===== config.mk =====
export PLATFORM = asap7
export DESIGN_NAME = poa_chain_validator
export DESIGN_NICKNAME = d
export VERILOG_FILES = /design/src/rtl/poa_pkg.sv /design/src/rtl/poa_registry.sv /design/src/rtl/poa_chain_validator.sv
export SDC_FILE = /design/constraint.sdc
export NUM_CORES = 2
export LEC_CHECK = 0
export BUFFER_PORTS_ARGS = -buffer_cell BUFx3_ASAP7_75t_R
export CAP_MARGIN = 20
export CORE_MARGIN = 2.5
export CORE_UTILIZATION = 57
export CORNER = BC
export DETAILED_ROUTE_END_ITERATION = 12
export PLACE_DENSITY_LB_ADDON = 0.3
export SYNTH_ARGS = -nofsm -noshare
export SYNTH_HDL_FRONTEND = slang
export SYNTH_SLANG_ARGS = --single-unit

===== constraint.sdc =====
# times in ps, capacitances in fF
create_clock -name clk -period 545 [get_ports clk]
set_clock_uncertainty 20 [all_clocks]
set_input_delay 163.5 -clock clk [delete_from_list [all_inputs] [get_ports clk]]
set_output_delay 163.5 -clock clk [all_outputs]
set_load 10 [all_outputs]

===== src/rtl/poa_pkg.sv =====
// Shared types for the PoA chain validator: verdict reason codes
// and default widths.
package poa_pkg;

  localparam int unsigned DEF_NUM_VALIDATORS = 3;
  localparam int unsigned DEF_ID_W           = 32;
  localparam int unsigned DEF_HASH_W         = 256;
  localparam int unsigned DEF_TS_W           = 32;
  localparam int unsigned DEF_HEIGHT_W       = 32;

  typedef enum logic [2:0] {
    RSN_OK          = 3'd0,
    RSN_UNAUTH      = 3'd1,
    RSN_OUT_OF_TURN = 3'd2,
    RSN_BAD_PREV    = 3'd3,
    RSN_STALE_TS    = 3'd4
  } poa_reason_e;

endpackage


===== src/rtl/poa_registry.sv =====
// Authorised-signer registry: NUM_VALIDATORS slots of {id, en}.
// Ports: clk/reset, write port (we, widx, wid, wen), read (ridx -> rid, ren).
module poa_registry
  import poa_pkg::*;
#(
  parameter int unsigned NUM_VALIDATORS = DEF_NUM_VALIDATORS,
  parameter int unsigned ID_W           = DEF_ID_W,
  parameter int unsigned IDX_W          = 2
) (
  input  logic             clk,
  input  logic             reset,
  input  logic             we,
  input  logic [IDX_W-1:0] widx,
  input  logic [ID_W-1:0]  wid,
  input  logic             wen,
  input  logic [IDX_W-1:0] ridx,
  output logic [ID_W-1:0]  rid,
  output logic             ren
);

  logic [ID_W-1:0] ids [NUM_VALIDATORS];
  logic            ens [NUM_VALIDATORS];

  // Slot i comes out of reset as id i+1, enabled.
  always_ff @(posedge clk) begin
    if (reset) begin
      for (int i = 0; i < int'(NUM_VALIDATORS); i++) begin
        ids[i] <= ID_W'(i + 1);
        ens[i] <= 1'b1;
      end
    end else if (we && (32'(widx) < NUM_VALIDATORS)) begin
      ids[widx] <= wid;
      ens[widx] <= wen;
    end
  end

  assign rid = ids[ridx];
  assign ren = ens[ridx];

endmodule


===== src/rtl/poa_chain_validator.sv =====
// PoA block validator: registry scan, turn/linkage/timestamp checks,
// chain head commit. Ports: in_* request, cfg_* registry, out_* verdict.
module poa_chain_validator
  import poa_pkg::*;
#(
  parameter int unsigned         NUM_VALIDATORS = DEF_NUM_VALIDATORS,
  parameter int unsigned         ID_W           = DEF_ID_W,
  parameter int unsigned         HASH_W         = DEF_HASH_W,
  parameter int unsigned         TS_W           = DEF_TS_W,
  parameter int unsigned         HEIGHT_W       = DEF_HEIGHT_W,
  parameter bit                  IN_TURN        = 1'b1,
  parameter logic [HASH_W-1:0]   GENESIS_HASH   = 256'habc123456
) (
  input  logic                clk,
  input  logic                reset,
  input  logic                in_valid,
  output logic                in_ready,
  input  logic [ID_W-1:0]     in_validator_id,
  input  logic [HASH_W-1:0]   in_prev_hash,
  input  logic [HASH_W-1:0]   in_hash,
  input  logic [TS_W-1:0]     in_timestamp,
  input  logic                cfg_we,
  output logic                cfg_ready,
  input  logic [$clog2(NUM_VALIDATORS > 1 ? NUM_VALIDATORS : 2)-1:0] cfg_idx,
  input  logic [ID_W-1:0]     cfg_id,
  input  logic                cfg_en,
  output logic                out_valid,
  input  logic                out_ready,
  output logic                out_accept,
  output logic [2:0]          out_reason,
  output logic [HEIGHT_W-1:0] out_height,
  output logic [HASH_W-1:0]   head_hash
);

  localparam int unsigned IDX_W =
    $clog2(NUM_VALIDATORS > 1 ? NUM_VALIDATORS : 2);
  localparam logic [IDX_W-1:0] LAST = IDX_W'(NUM_VALIDATORS - 1);

  typedef enum logic [1:0] {S_IDLE, S_SCAN, S_RESP} state_e;

  typedef struct packed {
    logic [ID_W-1:0]   id;
    logic [HASH_W-1:0] prev;
    logic [HASH_W-1:0] hash;
    logic [TS_W-1:0]   ts;
  } blk_t;

  state_e              state, state_nx;
  blk_t                blk;
  logic [IDX_W-1:0]    scan_idx, match_idx_q, match_idx, turn_ptr;
  logic                match_q, hit, found, scan_last;
  logic [TS_W-1:0]     last_ts;
  logic [HEIGHT_W-1:0] height;
  logic [ID_W-1:0]     reg_rid;
  logic                reg_ren;
  poa_reason_e         verdict, reason_q;

  assign in_ready   = (state == S_IDLE);
  assign cfg_ready  = (state == S_IDLE);
  assign out_valid  = (state == S_RESP);
  assign out_reason = reason_q;
  assign out_height = height;

  poa_registry #(
    .NUM_VALIDATORS(NUM_VALIDATORS),
    .ID_W          (ID_W),
    .IDX_W         (IDX_W)
  ) u_registry (
    .clk  (clk),
    .reset(reset),
    .we   (cfg_we && (state == S_IDLE)),
    .widx (cfg_idx),
    .wid  (cfg_id),
    .wen  (cfg_en),
    .ridx (scan_idx),
    .rid  (reg_rid),
    .ren  (reg_ren)
  );

  // Include the slot read this cycle so the last slot can still match
  // on the same edge that produces the verdict.
  assign hit       = reg_ren && (reg_rid == blk.id);
  assign found     = match_q || hit;
  assign match_idx = match_q ? match_idx_q : scan_idx;
  assign scan_last = (scan_idx == LAST);

  always_comb begin
    verdict = RSN_OK;
    if (!found)
      verdict = RSN_UNAUTH;
    else if (IN_TURN && (match_idx != turn_ptr))
      verdict = RSN_OUT_OF_TURN;
    else if (blk.prev != head_hash)
      verdict = RSN_BAD_PREV;
    else if (blk.ts <= last_ts)
      verdict = RSN_STALE_TS;
  end

  always_ff @(posedge clk) begin
    if (reset) state <= S_IDLE;
    else       state <= state_nx;
  end

  always_comb begin
    state_nx = state;
    unique case (state)
      S_IDLE:  if (in_valid)  state_nx = S_SCAN;
      S_SCAN:  if (scan_last) state_nx = S_RESP;
      S_RESP:  if (out_ready) state_nx = S_IDLE;
      default: state_nx = S_IDLE;
    endcase
  end

  always_ff @(posedge clk) begin
    if (reset) begin
      blk         <= '0;
      scan_idx    <= '0;
      match_q     <= 1'b0;
      match_idx_q <= '0;
      head_hash   <= GENESIS_HASH;
      last_ts     <= '0;
      height      <= '0;
      turn_ptr    <= '0;
      out_accept  <= 1'b0;
      reason_q    <= RSN_OK;
    end else begin
      unique case (state)
        S_IDLE: begin
          if (in_valid) begin
            blk      <= '{in_validator_id, in_prev_hash,
                          in_hash, in_timestamp};
            scan_idx <= '0;
            match_q  <= 1'b0;
          end
        end
        S_SCAN: begin
          if (!match_q && hit) begin
            match_q     <= 1'b1;
            match_idx_q <= scan_idx;
          end
          if (scan_last) begin
            out_accept <= (verdict == RSN_OK);
            reason_q   <= verdict;
            if (verdict == RSN_OK) begin
              head_hash <= blk.hash;
              last_ts   <= blk.ts;
              height    <= height + HEIGHT_W'(1);
              turn_ptr  <= (turn_ptr == LAST) ? '0
                           : turn_ptr + IDX_W'(1);
            end
          end else begin
            scan_idx <= scan_idx + IDX_W'(1);
          end
        end
        default: ;
      endcase
    end
  end

endmodule


## After elaboration in Yosys (flattened, before gate mapping)

Memory sizes are Yosys's and may differ from the RTL's. A register that Yosys moved wholly into a read port is not among the register bits.
Index checks and enable logic that the tools add are counted.
Widths: inputs -> output; s select.

| storage, ports and cells | value |
|---|---|
| flip-flop bits (word level) | 909 |
| bits in writable memories | 99 |
| input bits | 616 |
| output and inout port bits | 295 |
| memories | 2 |

Memories:

| name | words | width | rd ports | clocked after Yosys merged registers in | wr ports | line | RTL |
|---|---|---|---|---|---|---|---|
| u_registry.ids | 3 | 32 | 1 | 1 | 3 | poa_registry.sv:21 | `logic [ID_W-1:0] ids [NUM_VALIDATORS];` |
| u_registry.ens | 3 | 1 | 1 | 1 | 3 | poa_registry.sv:22 | `logic ens [NUM_VALIDATORS];` |

| cells by class | value |
|---|---|
| add/sub/neg operators | 3 |
| magnitude comparators | 2 |
| eq/ne operators | 12 |
| muxes and demuxes | 31 |
| reductions and logical operators | 18 |

Operators with widths:

| operator | count |
|---|---|
| $ne 256x256->1 | 1 |
| $add 32x1->32 const B | 1 |
| $eq 32x32->1 | 1 |
| $le 32x32->1 | 1 |
| $mux 32 | 1 |
| $reduce_or 32->1 | 1 |
| $mux 2 | 13 |
| $mux 3 | 4 |
| $reduce_and 3->1 | 4 |
| $mux 1 | 10 |
| $ne 2x2->1 const B | 4 |
| $eq 2x2->1 const B | 3 |
| $pmux 2 s3 | 1 |
| $reduce_and 2->1 | 3 |
| $add 2x1->2 const B | 2 |
| $logic_and 1x1->1 | 4 |
| $pmux 2 s2 | 1 |
| $logic_not 3->1 | 1 |
| $eq 2x1->1 const B | 1 |
| $logic_not 2->1 | 1 |
| $lt 2x2->1 const B | 1 |
| $ne 2x1->1 const B | 1 |
| $ne 2x2->1 | 1 |
| $pmux 1 s2 | 1 |
| 4 further kinds | 4 |

## Longest topological paths before layout

| depth | value |
|---|---|
| depth after elaboration | 8 |
| mapped depth | 17 |
| depth with buffers taken out | 10 |

## Cells and area by module

A second synthesis with hierarchy kept.

| unflattened totals | value |
|---|---|
| cell total of the unflattened synthesis | 4744 |
| area, all modules | 650.312 µm² |

By module, submodules not included:

| module | instances | cells each | area an instance (µm²) | sequential area each (µm²) |
|---|---|---|---|---|
| poa_chain_validator | 1 | 4172 | 576.435 | 265.064 |
| poa_registry | 1 | 572 | 73.877 | 28.868 |

## Worst setup path after synthesis

No wires, ideal clock.

| timing path | value |
|---|---|
| kind | reg2reg |
| from | reg height[1] (netlist: out_height[1]) |
| to | reg height[31] (netlist: out_height[31]) |
| setup time | 15.2 ps |
| data arrival time | 371.0 ps |
| data required time | 509.8 ps |
| slack | 138.8 ps |
| stages on the path, launching flop included | 11 |
| buffers on the path | 0 |
| clock period less this slack | 406.2 ps |
| cell sequence | DFFHQNx1 > OR5x1 > OR3x2 > OR5x1 > OR4x2 > OR3x1 > OR2x2 > OR5x1 > OR5x1 > OAI21x1 > AND3x2 |

| between the ends | value |
|---|---|
| cells in the longest elaborated chain, start to end | 1 |

RTL lines:

| element | line | RTL |
|---|---|---|
| start: declaration | poa_chain_validator.sv:53 | `logic [HEIGHT_W-1:0] height;` |
| start signal: assignment | poa_chain_validator.sv:147 | `height <= height + HEIGHT_W'(1);` |
| $add 32x1->32 | poa_chain_validator.sv:147 |  |

No other way between the ends.
A chain may end at the register's enable or synchronous reset.

## Final worst setup path

| timing path | value |
|---|---|
| from | reg head_hash[169] |
| to | reg head_hash[133] |

| between the ends | value |
|---|---|
| cells in the longest elaborated chain, start to end | 6 |

RTL lines:

| element | line | RTL |
|---|---|---|
| start: declaration | poa_chain_validator.sv:32 | `output logic [HASH_W-1:0] head_hash` |
| start signal: assignment | poa_chain_validator.sv:145 | `head_hash <= blk.hash;` |
| $ne 256x256->1 | poa_chain_validator.sv:93 | `else if (blk.prev != head_hash)` |
| $mux 3 | poa_chain_validator.sv:93 |  |
| $mux 3 | poa_chain_validator.sv:91 | `else if (IN_TURN && (match_idx != turn_ptr))` |
| $mux 3 | poa_chain_validator.sv:89 | `if (!found)` |
| $logic_not 3->1 | poa_chain_validator.sv:144 | `if (verdict == RSN_OK) begin` |
| $reduce_and 3->1 (no source line) | -- |  |

No other way between the ends.

==> results.rst <==
.. list-table::
   :header-rows: 1

   * - Metric
     - Value
   * - Result of the run
     - finished clean
   * - Top-level I/O count
     - 911
   * - Total Routed Length
     - between 20000 and 25000 um
   * - Combined area of all synthesized cells
     - 634 um^2
   * - Dpl hpwl
     - ~17000 um
   * - Via count of the first global-routing pass
     - around 40000
   * - Setup TNS
     - 0 ps
   * - P per Cell Area
     - 8410 mW/mm^2
   * - Peak ir drop on the vdd network
     - 5.00 mV
   * - Final weighted congestion in routability-driven placement
     - 0.630
   * - Inserted Clock Buffers
     - 51
   * - Die ar.
     - between 0.001 and 0.0015 mm^2
   * - Router iterations before antenna repair
     - 4
   * - Element type at the critical path start
     - flop
   * - Setup repair after global routing missed its margin
     - false
   * - Post-route core utilization
     - 0.663
   * - Number of nets still failing antenna checks after routing
     - 0
   * - Number of gates resized after CTS
     - 0
   * - Highest metal used
     - M6
   * - Maximum number of pins on one net before global-route repair
     - 165
   * - Maximum operating frequency
     - 2.06 GHz
   * - Via-to-Cell Ratio
     - around 8.3
   * - M3 wire len
     - about 8900 um
   * - Number of levels in the clock H-tree
     - 2
   * - Hold-fix buffer count after cts
     - 0
   * - Worst slew slack as a fraction of its limit
     - 0.113
   * - Max_cap viols
     - 0
   * - # clock sinks
     - 1010
   * - Clock tree root driver cell
     - BUFx8_ASAP7_75t_R
   * - Standby leakage power
     - between 500 and 600 nW
   * - Data required time of the critical path
     - around 600 ps
   * - First-iteration detailed-routing DRC count
     - 1536
   * - Layout Cell Area excl Fill
     - between 700 and 800 um^2
   * - Number of setup buffers added after CTS
     - 0
   * - Post-route M2 wirelength
     - roughly 6500 um
   * - Data arrival at the endpoint of the critical path
     - 540 ps
   * - Flop and latch count out of synthesis
     - 1010
   * - Share of cells above drive strength 1
     - 0.455
   * - Latest clock arrival within the worst-skew pair
     - 87 ps
   * - Mapped Nets
     - 5162
   * - Routed length on M4
     - approximately 3600 um
   * - Final antenna diode count
     - 0
   * - Number of endpoints failing setup at the final stage
     - 0
   * - Horiz. Die Dim
     - 38.4 um
   * - Final Hold Violating Endpoints
     - 0
   * - Total number of vias
     - 46400
   * - Most frequent cells in the layout
     - DFFHQNx1_ASAP7_75t_R (1010), BUFx3_ASAP7_75t_R (941), OA211x2_ASAP7_75t_R (887)
   * - Post-route clock period utilization
     - 0.893
   * - Initial cell density of the core
     - 0.578
   * - Most common cell after layout, fill and taps aside
     - DFFHQNx1_ASAP7_75t_R
   * - First-pass GRT wire length
     - 28000 um
   * - Shortest period the worst path allows
     - 487 ps
   * - Core area
     - 0.00110 mm^2
   * - Number of distinct library cells after synthesis
     - between 40 and 50
   * - Main flop type after synthesis
     - DFFHQNx1_ASAP7_75t_R
   * - Number of core rows
     - 122
   * - Worst Setup End Kind
     - flop
   * - Largest fanout on the critical path
     - 80
   * - Placed Area
     - 706 um^2
   * - Fillers
     - 5544
   * - Type of the worst setup path
     - flop to flop
   * - GRT Resource Usage Total
     - 0.161
   * - Post-Synthesis Mean Instance Area
     - 0.140 um^2
   * - Clock transition time at the flip-flop clock pins of the worst setup and hold paths
     - between 15 and 20 ps
   * - GRT Residual Overflow
     - 0
   * - Classification of the worst-slack hold path
     - flop to flop
   * - Layout area overhead
     - 14.7%
   * - Post-route worst hold slack
     - 20.8 ps
   * - Die span in y
     - between 30 and 40 um
   * - Share of synthesized registers carrying an async set or reset
     - 0
   * - Gate count of the mapped netlist
     - ~4500
   * - Nets@finish
     - between 5000 and 6000
   * - Remaining DRCs
     - 0
   * - Largest buffer count on any clock path
     - 3
   * - CTS tree
     - done
   * - Final slew viol count
     - 0
   * - # port buffers
     - 910
   * - Routed wire per std cell
     - about 3.7 um
   * - Post-synthesis sequential area ratio
     - 0.464
   * - Yosys synthesis warning count
     - 3
   * - Transition at the pin with the smallest max-transition slack
     - about 280 ps
sequential cells by signal (all words and copies together), names as in the netlist, named ones only:
register,cells
head_hash,256
u_registry.ens,3
turn_ptr,2
scan_idx,2
match_q,1
last_ts,32
out_reason,3
u_registry.ids,96
match_idx_q,2
out_accept,1
blk,576
out_height,32
state,2
cell type report:
cell class                      count  area (um^2)  area share
Clock buffer                       81         20.2      0.0277
Clock inverter                     12         1.63     0.00224
Inverter                          475         20.8      0.0286
Multi-Input combinational cell   2712          294       0.403
Sequential cell                  1010          295       0.405
Tap cell                          306         8.92      0.0123
Timing Repair Buffer              976         88.0       0.121
worst max-delay path, stage by stage (launching register included):
cell	delay, ps
DFFHQNx1_ASAP7_75t_R	43
XOR2x2_ASAP7_75t_R	28
OR4x1_ASAP7_75t_R	35
OR5x1_ASAP7_75t_R	42
OR4x1_ASAP7_75t_R	35
OR4x1_ASAP7_75t_R	29
OR4x1_ASAP7_75t_R	39
NOR2x1_ASAP7_75t_R	14
AND4x2_ASAP7_75t_R	43
BUFx24_ASAP7_75t_R	28
OA211x2_ASAP7_75t_R	40
metal layers:
layer  track usage  vias up
M1               -    16800
M2           0.323    25000
M3           0.289     3733
M4           0.108      786
M5          0.0793       20
M6               0        0
M7               0        -
synthesized netlist by cell type (all sizes together) (8+ instances only):
cell type / count / area share
AND2: 29 / 0.0040
AND3: 54 / 0.0075
AND4: 15 / 0.0024
AND5: 10 / 0.0018
AO21: 130 / 0.018
AO22: 26 / 0.0054
AO221: 14 / 0.0032
AOI21: 8 / 0.0015
AOI211: 11 / 0.0030
BUF: 349 / 0.040
DFFHQN: 1010 / 0.46
INV: 475 / 0.033
NAND2: 876 / 0.12
NOR2: 32 / 0.0044
OA21: 51 / 0.0082
OA211: 887 / 0.16
OAI21: 39 / 0.0072
OR2: 64 / 0.0088
OR3: 59 / 0.0082
OR4: 61 / 0.0098
OR5: 36 / 0.0066
XNOR2: 12 / 0.0030
XOR2: 253 / 0.064
logic make-up (layout without fill, tap and decap cells):
family / Yosys count / in the layout / synth area share
compound gates: 1197 / 1197 / 0.218
xor+xnor: 265 / 265 / 0.0670
fa+ha+maj: 6 / 6 / 0.00124
buf+inv: 824 / 1544 / 0.0732
flops: 1010 / 1010 / 0.464
simple gates: 1244 / 1244 / 0.176
final timing paths:
check,start,end,slack (ps),depth (start not counted)
setup / recovery,head_hash[169],head_hash[133],58,10
hold reg to reg,blk[52],head_hash[20],21,2
setup reg to reg,head_hash[169],head_hash[133],58,10
hold / removal,blk[52],head_hash[20],21,2
metrics by stage:
step / power [mW] / std cells / worst slack, ps
after global routing: 6.21 / 5572 / 43.4
after detailed placement: 4.12 / 5479 / 95.4
after CTS: 6.09 / 5572 / 90.8
final: 6.12 / 5572 / 58.5
after floorplan: 3.88 / 4546 / 139
after global placement: 4.12 / 5479 / 96.1
power by group:
part	leakage (nW)	total (mW)	internal (mW)	switching (mW)
Sequential	163	3.12	2.99	0.137
Combinational	320	0.934	0.535	0.399
Clock	20.7	2.06	1.04	1.01
Total	504	6.12	4.57	1.55
Note: power is estimated with default switching activity, not from simulation.
